`src/rtl/div_sched.sv`:
```
// ---------------------------------------------------------------------------
// div_sched
// Shares one programmable clock divider between two requesters. A
// round-robin arbiter picks a requester and latches its half-period and
// period count. The block then drives a divided clock that is high for
// 'half' cycles and low for 'half' cycles, repeated 'nper' times. At the
// end it pulses done to the granted requester for one cycle.
//
// Ports
//   i_clk            : single clock, all state changes on the rising edge
//   i_rst            : synchronous active-high reset
//   i_req[1:0]       : request per requester (bit i = requester i)
//   i_half0/i_half1  : half-period in clk cycles (0 is treated as 1)
//   i_nper0/i_nper1  : number of full divided periods
//   o_gnt[1:0]       : one-hot grant, held from LOAD through DONE
//   o_done[1:0]      : one-cycle completion pulse to the granted requester
//   o_busy           : high whenever the scheduler is not idle
//   o_div            : registered divided clock
// ---------------------------------------------------------------------------
module div_sched #(
    parameter int CNT_W = 8
) (
    input  logic             i_clk,
    input  logic             i_rst,
    input  logic [1:0]       i_req,
    input  logic [CNT_W-1:0] i_half0,
    input  logic [CNT_W-1:0] i_half1,
    input  logic [CNT_W-1:0] i_nper0,
    input  logic [CNT_W-1:0] i_nper1,
    output logic [1:0]       o_gnt,
    output logic [1:0]       o_done,
    output logic             o_busy,
    output logic             o_div
);

    typedef enum logic [1:0] {
        ST_IDLE = 2'd0,
        ST_LOAD = 2'd1,
        ST_RUN  = 2'd2,
        ST_DONE = 2'd3
    } state_t;

    localparam logic [CNT_W-1:0] C_ZERO = {CNT_W{1'b0}};
    localparam logic [CNT_W-1:0] C_ONE  = {{(CNT_W-1){1'b0}}, 1'b1};

    state_t           r_state;
    logic [1:0]       r_gnt;
    logic [1:0]       r_done;
    logic             r_busy;
    logic             r_div;
    logic [CNT_W-1:0] r_cnt;
    logic [CNT_W-1:0] r_per;
    logic [CNT_W-1:0] r_half;
    logic [CNT_W-1:0] r_nper;
    // Last granted requester; starts at 1 so requester 0 wins the first tie.
    logic             r_ptr;

    state_t           w_state_nxt;
    logic [1:0]       w_gnt_nxt;
    logic [1:0]       w_done_nxt;
    logic             w_div_nxt;
    logic [CNT_W-1:0] w_cnt_nxt;
    logic [CNT_W-1:0] w_per_nxt;
    logic [CNT_W-1:0] w_half_nxt;
    logic [CNT_W-1:0] w_nper_nxt;
    logic             w_ptr_nxt;

    // Index of the granted requester (grant is one-hot, so bit 1 suffices).
    logic             w_g;
    logic             w_req_g;
    logic [CNT_W-1:0] w_half_sel;
    logic [CNT_W-1:0] w_nper_sel;
    logic [CNT_W-1:0] w_per_inc;

    assign w_g        = r_gnt[1];
    assign w_req_g    = w_g ? i_req[1] : i_req[0];
    assign w_half_sel = w_g ? i_half1 : i_half0;
    assign w_nper_sel = w_g ? i_nper1 : i_nper0;
    assign w_per_inc  = r_per + C_ONE;

    // Next-state, datapath and output decode for the scheduler FSM.
    always_comb begin
        w_state_nxt = r_state;
        w_gnt_nxt   = r_gnt;
        w_done_nxt  = 2'b00;
        w_div_nxt   = r_div;
        w_cnt_nxt   = r_cnt;
        w_per_nxt   = r_per;
        w_half_nxt  = r_half;
        w_nper_nxt  = r_nper;
        w_ptr_nxt   = r_ptr;

        case (r_state)
            ST_IDLE: begin
                w_div_nxt = 1'b0;
                w_gnt_nxt = 2'b00;
                if (i_req != 2'b00) begin
                    w_state_nxt = ST_LOAD;
                    if (i_req == 2'b01) begin
                        w_gnt_nxt = 2'b01;
                    end else if (i_req == 2'b10) begin
                        w_gnt_nxt = 2'b10;
                    end else begin
                        // Tie: the requester that was not granted last wins.
                        w_gnt_nxt = r_ptr ? 2'b01 : 2'b10;
                    end
                end else begin
                    w_state_nxt = ST_IDLE;
                end
            end

            ST_LOAD: begin
                w_half_nxt = (w_half_sel == C_ZERO) ? C_ONE : w_half_sel;
                w_nper_nxt = w_nper_sel;
                w_cnt_nxt  = C_ZERO;
                w_per_nxt  = C_ZERO;
                if (!w_req_g) begin
                    w_state_nxt = ST_DONE;
                    w_div_nxt   = 1'b0;
                end else if (w_nper_sel == C_ZERO) begin
                    w_state_nxt = ST_DONE;
                    w_div_nxt   = 1'b0;
                end else begin
                    w_state_nxt = ST_RUN;
                    w_div_nxt   = 1'b1;
                end
            end

            ST_RUN: begin
                if (!w_req_g) begin
                    w_state_nxt = ST_DONE;
                    w_div_nxt   = 1'b0;
                end else if (r_cnt == (r_half - C_ONE)) begin
                    w_cnt_nxt = C_ZERO;
                    if (r_div) begin
                        w_div_nxt = 1'b0;
                    end else begin
                        // A low-to-high toggle closes one full period; the
                        // last one is suppressed so div finishes low.
                        w_per_nxt = w_per_inc;
                        if (w_per_inc == r_nper) begin
                            w_state_nxt = ST_DONE;
                            w_div_nxt   = 1'b0;
                        end else begin
                            w_div_nxt = 1'b1;
                        end
                    end
                end else begin
                    w_cnt_nxt = r_cnt + C_ONE;
                end
            end

            ST_DONE: begin
                w_state_nxt = ST_IDLE;
                w_gnt_nxt   = 2'b00;
                w_div_nxt   = 1'b0;
                w_ptr_nxt   = w_g;
            end

            default: begin
                w_state_nxt = ST_IDLE;
                w_gnt_nxt   = 2'b00;
                w_div_nxt   = 1'b0;
            end
        endcase

        // done is registered so it is high exactly during the DONE cycle.
        if (w_state_nxt == ST_DONE) begin
            w_done_nxt = w_gnt_nxt;
        end else begin
            w_done_nxt = 2'b00;
        end
    end

    // State and datapath registers with synchronous reset.
    always_ff @(posedge i_clk) begin
        if (i_rst) begin
            r_state <= ST_IDLE;
            r_gnt   <= 2'b00;
            r_done  <= 2'b00;
            r_busy  <= 1'b0;
            r_div   <= 1'b0;
            r_cnt   <= C_ZERO;
            r_per   <= C_ZERO;
            r_half  <= C_ONE;
            r_nper  <= C_ZERO;
            r_ptr   <= 1'b1;
        end else begin
            r_state <= w_state_nxt;
            r_gnt   <= w_gnt_nxt;
            r_done  <= w_done_nxt;
            r_busy  <= (w_state_nxt != ST_IDLE);
            r_div   <= w_div_nxt;
            r_cnt   <= w_cnt_nxt;
            r_per   <= w_per_nxt;
            r_half  <= w_half_nxt;
            r_nper  <= w_nper_nxt;
            r_ptr   <= w_ptr_nxt;
        end
    end

    assign o_gnt  = r_gnt;
    assign o_done = r_done;
    assign o_busy = r_busy;
    assign o_div  = r_div;

endmodule

```
`config.mk`:
```
export PLATFORM = ihp-sg13g2
export DESIGN_NAME = div_sched
export DESIGN_NICKNAME = d
export VERILOG_FILES = /design/src/rtl/div_sched.sv
export SDC_FILE = /design/constraint.sdc
export NUM_CORES = 1
export LEC_CHECK = 0
export ABC_AREA = 0
export BUFFER_PORTS_ARGS = -buffer_cell sg13g2_buf_2
export CAP_MARGIN = 20
export CORE_MARGIN = 20
export CORE_UTILIZATION = 55
export DETAILED_ROUTE_END_ITERATION = 8
export GPL_TIMING_DRIVEN = 0
export PLACE_DENSITY_LB_ADDON = 0.3
export SLEW_MARGIN = 20
export SYNTH_ARGS = -nofsm -noshare
export SYNTH_HDL_FRONTEND = slang
export SYNTH_SLANG_ARGS = --single-unit
```
`constraint.sdc`:
```
create_clock -name i_clk -period 1.8 [get_ports i_clk]
set_input_delay 0.45 -clock i_clk [delete_from_list [all_inputs] [get_ports i_clk]]
set_output_delay 0.45 -clock i_clk [all_outputs]
set_load 0.03 [all_outputs]
```
After elaboration in Yosys (flattened, before gate mapping)
Cells that the tools add are included.
{"block": "word_totals", "romBits": 0, "regBits": 41, "latchBits": 0, "mem_bits_rw": 0, "output_inout_bits": 6, "memories": 0}
{"block": "op_classes", "mux": 31, "shifts": 0, "magnitude_cmp": 0, "n_div": 0, "eq_ne": 12, "reduce_logical": 10, "n_addsub": 3, "multipliers": 0, "bitwise_logic": 1}
{"operator": "8-bit 2-to-1 mux", "n": 8}
{"operator": "8-bit case mux with 2 select lines", "n": 2}
{"operator": "8-bit by 1-bit adder with 8-bit output (second input constant)", "n": 2}
{"operator": "8-bit == test", "n": 2}
{"operator": "8-bit zero test", "n": 2}
{"operator": "2-bit 2-to-1 mux", "n": 8}
{"operator": "1-bit 2-to-1 mux", "n": 10}
{"operator": "2-bit == test (second input constant)", "n": 4}
{"operator": "2-bit case mux with 4 select lines", "n": 1}
{"operator": "8-bit by 1-bit subtractor with 8-bit output (second input constant)", "n": 1}
{"operator": "2-bit inequality test (second input constant)", "n": 3}
{"operator": "2-bit nonzero test", "n": 3}
{"operator": "2-bit by 1-bit == test with 1-bit output (second input constant)", "n": 2}
{"operator": "2-bit case mux with 2 select lines", "n": 1}
{"operator": "4-bit AND reduction", "n": 1}
{"operator": "2-bit OR reduction", "n": 2}
{"operator": "3-bit inequality test (second input constant)", "n": 1}
{"operator": "1-bit case mux with 3 select lines", "n": 1}
{"operator": "2-bit zero test", "n": 1}
{"operator": "2-bit AND reduction", "n": 1}
{"operator": "1-bit inverter", "n": 1}

Longest topological paths before layout
Gate-level depths: netlist of run 1.
{"block": "depth", "word_depth": 10, "ltp_mapped": 7, "depth_no_buf": 6}

Worst setup path after synthesis of run 1
OpenSTA, ideal clock, no wires.
{"block": "synth_timing", "path_type": "register to register", "start": "register r_half[1]", "end": "register r_cnt[1]", "setup_time_ns": 0.129, "stages_incl_launch_ff": 7, "slack_ns": 0.370, "path_buffers": 0, "t_required_ns": 1.671, "t_arrival_ns": 1.301, "synth_period_minus_slack_ns": 1.430, "cell_sequence": "dfrbpq_1 -> or4_1 -> nor3_1 -> mux2_1 -> or4_1 -> o21ai_1 -> nor2_1"}
{"block": "synth_between", "elab_chain_len": 5}
{"element": "from (decl)", "line": "53", "rtl": "logic [CNT_W-1:0] r_half;"}
{"element": "from (signal assigned)", "line": "196", "rtl": "r_half <= w_half_nxt;"}
{"element": "8-bit by 1-bit subtractor with 8-bit output", "line": "133", "rtl": "end else if (r_cnt == (r_half - C_ONE)) begin"}
{"element": "8-bit == test", "line": "133"}
{"element": "8-bit 2-to-1 mux", "line": "133"}
{"element": "8-bit 2-to-1 mux", "line": "130", "rtl": "if (!w_req_g) begin"}
{"element": "8-bit case mux with 2 select lines", "line": "93", "rtl": "case (r_state)"}
{"element": "to (signal assigned)", "line": "194", "rtl": "r_cnt <= w_cnt_nxt;"}
{"element": "to (decl)", "line": "51", "rtl": "logic [CNT_W-1:0] r_cnt;"}
No other way between the ends. The select of a mux whose other input is x is not followed.
A chain may end at the register's enable or synchronous reset.

Worst setup path after layout of run 1
{"block": "layout_timing", "start": "register r_half[1]", "end": "register r_done[1] (netlist: o_done[1])"}
{"block": "layout_between", "elab_chain_len": 8}
{"element": "8-bit by 1-bit subtractor with 8-bit output", "line": "133"}
{"element": "8-bit == test", "line": "133"}
{"element": "2-bit 2-to-1 mux", "line": "133"}
{"element": "2-bit 2-to-1 mux", "line": "130"}
{"element": "2-bit case mux with 4 select lines", "line": "93"}
{"element": "2-bit == test", "line": "168", "rtl": "if (w_state_nxt == ST_DONE) begin"}
{"element": "1-bit inverter (no source line)"}
{"element": "2-bit OR reduction (no source line)"}
{"element": "to (signal assigned)", "line": "191", "rtl": "r_done <= w_done_nxt;"}
{"element": "to (decl)", "line": "48", "rtl": "logic [1:0] r_done;"}
No other way between the ends.

==> impl_metrics.ini, run 1 <==
[run_status]
status = completed

[synthesis]
synthFlopType = dfrbpq_1
synth_comb_area_leader = simple AND/OR/NAND/NOR gates
synth-simple-area-share_pct = 30.8
synth_compound_area_share_pct = 7.52
synth_seq_cells = 41
avgSynthCellArea_um2 = 15.1
yosysUniqueCellTypes = 28
synth-xor-area-share_pct = 5.14
yosysTopAreaCellShare_pct = 41.9
yosysTopAreaCell = dfrbpq_1
muxShareOfSynthArea_pct = 10.2
syn_area_mm2 = 0.00480
syn_inst = 317
synth.area.top_cells = dfrbpq_1 (42%), mux2_1 (10%), nor2_1 (8.2%)
ys_seq_area_share_pct = 41.9
synth_warnings = 1

[sta]
slew_headroom_pct = 85.7
post-route-period-util_pct = 95.4
finalHoldViolCount = 0
setup_violations = 0
setup_tns_ns = 0
fin_skew_ns = 0.00620
drv_fanout = 0
rsz0062_at_grt = false
maxSlewViolCount = 0
fin_crit_ns = 1.72
worstMarginPinSlew_ns = 0.359
fmax_mhz = 582

[detailed_routing]
wl_per_cell_um = 22.2
dr_wl_metal3_um = 4240
viasPerCell = 5.89
dr_wl_metal4_um = 344
via_count = 2527
drc_errors = 0
wl_metal2_um = 4950
dr.first_iter.drc_count = 119
ant_nets = 0
firstDrtPassIters = 4
wl_um = 9540

[global_routing]
grt_pass1_vias = 2674
grt.total_usage_pct = 7.86
gr-total-overflow = 0
grt_pass1_wl_um = 15900
grt_max_degree = 9
antenna_found_initial = 0

[cells_and_area]
fin_util_pct = 68.1
area_growth_pct = 19.9
drive_gt1_share_pct = 13.8
diodes = 0
fin_nets = 460
final_cells = 429

[pwr]
swShare_pct = 22.5
internal_power_mw = 1.68
p_switching_mw = 0.487
pwr-share-seq_pct = 62.3
peakVddDrop_uv = 2680
cellLeakagePower_nw = 189
combPwrFrac_pct = 18.5
finalPower_mw = 2.17
clock_power_share_pct = 19.2
powerDensity_mw_per_mm2 = 376

[clocking]
root_buffer = buf_4
cts_tree = done
cts_buffers = 9
hold_buffers = 0
cts_buffer_depth = 2
clkSinkCount = 41
htree_levels = 3
clk_pin_slew_worst_paths_ns = 0.04
clkLatencyLatePin_ns = 0.23

[critical_path]
r2r_start = r_half[1]
startpoint_type = flop
r2r_cells = 9
r2r_slack_ns = 0.08
r2r-end = o_done[1]
critical_path_arrival_ns = 1.81
critPathCaptureType = flop
critPathKind = reg -> reg
path_max_fanout = 8
cp.required_ns = 1.90

[die]
initial_core_util_pct = 56.8
die_y_um = 133
die-width_um = 133
fp.coreArea_mm2 = 0.00845
std_cell_rows = 24
tap_cells = 0
dieArea_mm2 = 0.0178
ios = 42

[placement]
routabilityCongestion = 0.579
placed_cells = 411
io_buffers = 41
dp_hpwl_um = 7780

[min_path]
min_to = r_half[6]
hp-class = reg -> reg
hp-start = r_half[6]
whs_path_depth = 2

[flow_run]
maxCapViolCount = 0
layout make-up:
type	count	area [um2]
timing repair buffer	56	497
buffer	13	98.0
multi-input combinational	242	2580
clock buffer	9	131
clock inverter	7	38.1
inverter	20	109
tie	41	298
sequential	41	2010
fill	444	2690
power by group through the flow:
stage	Clock [mW]	Combinational, mW	Sequential (mW)
finish	0.416	0.400	1.35
detailed placement	0	0.390	1.37
global route	0.461	0.442	1.35
floorplan	0	0.262	1.36
global placement	0	0.361	1.36
CTS	0.428	0.391	1.35
kinds of logic (layout without fill, tap and decap cells):
| logic type | after synthesis | in the layout |
|---|---|---|
| and+or+nand+nor | 164 | 164 |
| AOI/OAI and AO/OA | 34 | 34 |
| buffers and inverters | 33 | 105 |
| DFF | 41 | 41 |
| other | 1 | 41 |
| muxes | 27 | 27 |
| xor gates and xnor gates | 17 | 17 |
synthesized netlist by cell type (2+ instances only):
master / number
nor4_2: 4
nor3_1: 30
nand4_1: 5
a221oi_1: 5
a22oi_1: 6
or4_1: 2
or3_1: 3
xnor2_1: 9
o21ai_1: 7
or2_1: 3
dfrbpq_1: 41
buf_1: 11
nor2b_1: 9
a21o_1: 4
buf_2: 2
nor2_1: 54
inv_1: 20
nand2_1: 15
a21oi_1: 12
nand3_1: 11
mux2_1: 27
nand2b_1: 7
xor2_1: 8
nor4_1: 14
and2_1: 5
worst max path at each step:
| stage | startpoint | end | slack, ns |
|---|---|---|---|
| after floorplan | r_half[1] | r_cnt[1] | 0.37 |
| after global placement | r_half[1] | r_cnt[7] | 0.14 |
| after detailed placement | r_half[1] | o_done[1] | 0.02 |
| after CTS | r_half[1] | o_done[1] | 0.008 |
| after global routing | r_half[1] | o_done[1] | 0.01 |
| final | r_half[1] | o_done[1] | 0.08 |
registers in the layout, indices dropped and copies added, names as in the netlist:
| register | cells |
|---|---|
| r_ptr | 1 |
| o_busy | 1 |
| r_half | 8 |
| r_nper | 8 |
| o_gnt | 2 |
| o_div | 1 |
| o_done | 2 |
| r_cnt | 8 |
| r_per | 8 |
| r_state | 2 |
through the flow:
step / hold slack, ns / area, um2 / setup slack [ns]
6_report: 0.339 / 5760 / 0.0823
3_3_place_gp: 0.294 / 5460 / 0.138
3_5_place_dp: 0.322 / 5560 / 0.0213
4_1_cts: 0.335 / 5720 / 0.00803
5_1_grt: 0.355 / 5760 / 0.0105
2_1_floorplan: 0.298 / 5090 / 0.370
critical path, cell delays in order, from the launching register on:
cell and delay [ns]:
dfrbpq_1 0.24, or4_1 0.25, nor3_1 0.12, mux2_1 0.22, nor4_2 0.17, buf_2 0.14
buf_2 0.14, nand3_1 0.11, buf_4 0.11, a21oi_1 0.09
what timing repair did:
action | in CTS | in global routing
gates resized for setup | 0 | 1
endpoints found under the setup margin | 0 | 11
setup buffers | 0 | 2
routing by layer:
metal / vias up / share of wire [%] / global-route usage [%]
Metal1: 1320 / - / -
Metal4: 0 / 3.6 / 0
Metal3: 65 / 44 / 12.2
Metal2: 1142 / 52 / 20.3
Metal5: - / 0 / 0
cells in the final DEF, fill, tap and decap left out:
cell type / n
and2_1: 5
mux2_1: 27
nor4_1: 14
a21o_1: 4
buf_4: 11
nor4_2: 4
and4_1: 1
nand4_1: 5
nand3_1: 11
buf_1: 23
tiehi: 41
inv_1: 27
or2_1: 3
nand2_1: 15
xor2_1: 8
buf_2: 44
nor3_1: 30
nor2b_1: 9
a21oi_1: 12
or3_1: 3
nor2_1: 54
a22oi_1: 6
and3_1: 1
or4_1: 2
xnor2_1: 9
nand2b_1: 7
dfrbpq_1: 41
o21ai_1: 7
a221oi_1: 5
Power figures use the tool's default switching activity.
==> inputs of run 2 (changes only) <==
--- a/config.mk
+++ b/config.mk
@@ -6,12 +6,11 @@
 export NUM_CORES = 1
 export LEC_CHECK = 0
 export ABC_AREA = 0
-export BUFFER_PORTS_ARGS = -buffer_cell sg13g2_buf_2
 export CAP_MARGIN = 20
 export CORE_MARGIN = 20
 export CORE_UTILIZATION = 55
 export DETAILED_ROUTE_END_ITERATION = 8
-export GPL_TIMING_DRIVEN = 0
+export DONT_BUFFER_PORTS = 1
 export PLACE_DENSITY_LB_ADDON = 0.3
 export SLEW_MARGIN = 20
 export SYNTH_ARGS = -nofsm -noshare
==> impl_metrics.ini, run 2 (synthesized netlist as in run 1, its figures left out) <==
[die]
die_y_um = 133
fp.coreArea_mm2 = 0.00845
die-width_um = 133
ios = 42
dieArea_mm2 = 0.0178
std_cell_rows = 24
tap_cells = 0
initial_core_util_pct = 56.8

[placement]
io_buffers = 0
dp_hpwl_um = 6450
place_area_mm2 = 0.00509
routabilityCongestion = 0.597

[sta]
slew_headroom_pct = 87.9
setup_violations = 0
fin_hold_ws_ns = 0.280
finalHoldViolCount = 0
maxSlewViolCount = 0
drv_fanout = 0
fin_skew_ns = 0.00548
fmax_mhz = 623
fin_crit_ns = 1.60
post-route-period-util_pct = 89.1
rsz0062_at_grt = false
worstMarginPinSlew_ns = 0.304
setup_tns_ns = 0

[critical_path]
r2r_start = r_half[1]
endpoint = r_cnt[1]
cp_slowest_cell = or4_1
crit_chain = or4_1 > nor3_1 > mux2_1 > or4_1 > o21ai_1 > nor2_1
r2r_cells = 6
cpMostUsedCell = or4_1
startpoint_type = flop
critPathCaptureType = flop
cp_slowest_stage_delay_ns = 0.29
crit_buf_inv = 0
r2r_slack_ns = 0.20
cp.required_ns = 1.90
critPathLaunch = r_half[1]
r2r-end = r_cnt[1]
path_max_fanout = 7
critical_path_arrival_ns = 1.70
path_depth = 6
critPathKind = reg -> reg
crit_family = simple AND/OR/NAND/NOR gates

[cells_and_area]
layout_commonest_cell = nor2_1
diodes = 0
regArea_mm2 = 0.00201
area_growth_pct = 9.49
final_cell_area_mm2 = 0.00525
multiInputGateArea_mm2 = 0.00258
fin_nets = 404
drive_gt1_share_pct = 3.49
fillCellCount = 459
layout_common_cells = nor2_1 (54), dfrbpq_1 (41), tiehi (41)

[clocking]
clkSinkCount = 41
cts_buffers = 9
htree_levels = 3
cts_setup_buffers = 0
cts_buffer_depth = 2
cts_resized = 0
root_buffer = buf_4
clkLatencyLatePin_ns = 0.22
hold_buffers = 0
clk_pin_slew_worst_paths_ns = 0.04
cts_tree = done

[detailed_routing]
wl_um = 8050
wl_per_cell_um = 21.6
ant_nets = 0
dr.first_iter.drc_count = 128
via_count = 2191
drc_errors = 0
viasPerCell = 5.87
firstDrtPassIters = 4

[global_routing]
grt_pass1_vias = 2237
grt_max_degree = 39
grt.total_usage_pct = 6.54
antenna_found_initial = 0
grt_pass1_wl_um = 13100
gr-total-overflow = 0

[pwr]
peakVddDrop_uv = 4130
cellLeakagePower_nw = 215
powerDensity_mw_per_mm2 = 395

[min_path]
hp-class = in -> reg

[run_status]
status = completed

[flow_run]
maxCapViolCount = 0
## run 2: stage by stage
step	utilization, %	setup slack [ns]	cells	power, mW
5_1_grt	62.2	0.0547	373	2.17
2_1_floorplan	-	0.370	357	1.62
3_5_place_dp	60.2	0.203	357	1.68
3_3_place_gp	60.2	0.235	357	1.68
4_1_cts	62.2	0.195	373	2.09
6_report	62.2	0.196	373	2.07
## run 2: worst min-delay path by stage
stage | startpoint | endpoint | slack (ns) | cells after the start
finish | i_rst | r_state[0] | 0.28 | 1
global route | i_rst | r_state[0] | 0.27 | 1
CTS | i_rst | r_state[0] | 0.28 | 1
detailed placement | r_half[6] | r_half[6] | 0.32 | 2
global placement | r_half[6] | r_half[6] | 0.31 | 2
floorplan | r_nper[2] | r_nper[2] | 0.30 | 2
## run 2: layer usage
| metal | share of wire (%) | global-route usage [%] | wire length [um] |
|---|---|---|---|
| Metal2 | 53 | 16.4 | 4240 |
| Metal5 | 0 | 0 | 0 |
| Metal3 | 45 | 10.5 | 3650 |
| Metal4 | 2.0 | 0 | 159 |
## run 2: cell type report
class / count / share of cell area [%]
Sequential cell: 41 / 38.2
Timing Repair Buffer: 13 / 1.80
Inverter: 20 / 2.07
Clock buffer: 9 / 2.49
Multi-Input combinational cell: 242 / 49.0
Clock inverter: 7 / 0.725
Tie cell: 41 / 5.66
## run 2: power breakdown
| group | internal, mW | total, mW | switching, mW |
|---|---|---|---|
| Combinational | 0.137 | 0.312 | 0.175 |
| Clock | 0.195 | 0.401 | 0.205 |
| Sequential | 1.31 | 1.36 | 0.0498 |
| Total | 1.64 | 2.07 | 0.430 |
==> inputs of run 3 (changes only) <==
--- a/config.mk
+++ b/config.mk
@@ -11,7 +11,8 @@
 export CORE_UTILIZATION = 55
 export DETAILED_ROUTE_END_ITERATION = 8
 export DONT_BUFFER_PORTS = 1
-export PLACE_DENSITY_LB_ADDON = 0.3
+export MAX_ROUTING_LAYER = Metal4
+export PLACE_DENSITY = 0.73
 export SLEW_MARGIN = 20
 export SYNTH_ARGS = -nofsm -noshare
 export SYNTH_HDL_FRONTEND = slang
==> impl_metrics.ini, run 3 (synthesized netlist as in run 1, its figures left out) <==
[run_status]
status = completed

[detailed_routing]
wl_per_cell_um = 21.4
drc_errors = 0
viasPerCell = 5.88
via_count = 2204
dr_wl_metal4_um = 129
dr.first_iter.drc_count = 100
ant_nets = 0
wl_metal2_um = 4040
firstDrtPassIters = 4
wl_um = 8040
dr_wl_metal3_um = 3880

[cells_and_area]
drive_gt1_share_pct = 3.47
fin_nets = 406
area_growth_pct = 9.79
fillCellCount = 455
diodes = 0
final_cell_area_mm2 = 0.00527
final_cells = 375
layout_commonest_cell = nor2_1
layout_common_cells = nor2_1 (54), dfrbpq_1 (41), tiehi (41)

[placement]
place_area_mm2 = 0.00510
dp_hpwl_um = 6390
dp_slack_ns = 0.191
io_buffers = 0
placed_cells = 359
routabilityCongestion = 0.759

[critical_path]
cp_slowest_stage_delay_ns = 0.29
crit_family = simple AND/OR/NAND/NOR gates
critical_path_arrival_ns = 1.73
crit_buf_inv = 0
path_max_fanout = 7
cp_slowest_cell = or4_1
critPathCaptureType = flop
crit_chain = or4_1 > nor3_1 > mux2_1 > or4_1 > o21ai_1 > nor2_1
cp.required_ns = 1.90
cpMostUsedCell = or4_1
startpoint_type = flop
critPathKind = reg -> reg

[sta]
setup_tns_ns = 0
maxSlewViolCount = 0
worstMarginPinSlew_ns = 0.306
drv_fanout = 0
setup_violations = 0
slew_headroom_pct = 87.8
post-route-period-util_pct = 90.7
fmax_mhz = 613
fin_hold_ws_ns = 0.270
fin_crit_ns = 1.63
finalHoldViolCount = 0
rsz0062_at_grt = false
fin_skew_ns = 0.00748
setup_ws_ns = 0.168

[global_routing]
grt_pass1_wl_um = 12800
grt_pass1_vias = 2215
grt.total_usage_pct = 8.97
gr-total-overflow = 0
grt_max_degree = 39
antenna_found_initial = 0

[pwr]
peakVddDrop_uv = 3850
cellLeakagePower_nw = 215
powerDensity_mw_per_mm2 = 395

[min_path]
hp-class = in -> reg

[die]
ios = 42
tap_cells = 0
dieArea_mm2 = 0.0178
die-width_um = 133
fp.coreArea_mm2 = 0.00845
die_y_um = 133
std_cell_rows = 24
initial_core_util_pct = 56.8

[clocking]
clkLatencyLatePin_ns = 0.23
cts_resized = 0
root_buffer = buf_4
hold_buffers = 0
cts_setup_buffers = 0
htree_levels = 3
cts_buffers = 9
cts_buffer_depth = 2
clkSinkCount = 41
clk_pin_slew_worst_paths_ns = 0.05
cts_tree = done

[flow_run]
maxCapViolCount = 0
## run 3: changes by cell type in the layout (fill, tap and decap cells not counted)
cell,before,now
buf_1,13,15
## run 3: through the flow
stage / power (mW) / util [%]
2_1_floorplan: 1.62 / -
3_3_place_gp: 1.68 / 60.4
3_5_place_dp: 1.69 / 60.4
4_1_cts: 2.09 / 62.4
5_1_grt: 2.17 / 62.4
6_report: 2.08 / 62.4
## run 3: cell type report
class,instances,area (um2),share of cell area [%]
tie cells,41,298,5.65
flip-flops and latches,41,2010,38.1
repair buffers,15,109,2.07
clock inverters,7,38.1,0.723
inverters,20,109,2.07
clock buffers,9,131,2.48
multi-input cells,242,2580,48.9
## run 3: worst paths after layout
path | from | to | slack (ns) | cells after the start
worst max register to register | r_half[1] | r_cnt[4] | 0.17 | 6
worst min-delay path | i_rst | r_state[0] | 0.27 | 1
worst min register to register | r_half[6] | r_half[6] | 0.33 | 2
worst max-delay path | r_half[1] | r_cnt[4] | 0.17 | 6
## run 3: per-layer routing
layer / share of wire, % / track usage [%]
Metal2: 50 / 15.4
Metal3: 48 / 10.9
Metal4: 1.6 / 0
Metal5: 0 / -
## run 3: power breakdown
| part | internal, mW | switching, mW |
|---|---|---|
| registers | 1.31 | 0.0491 |
| clock network | 0.195 | 0.212 |
| logic | 0.138 | 0.175 |
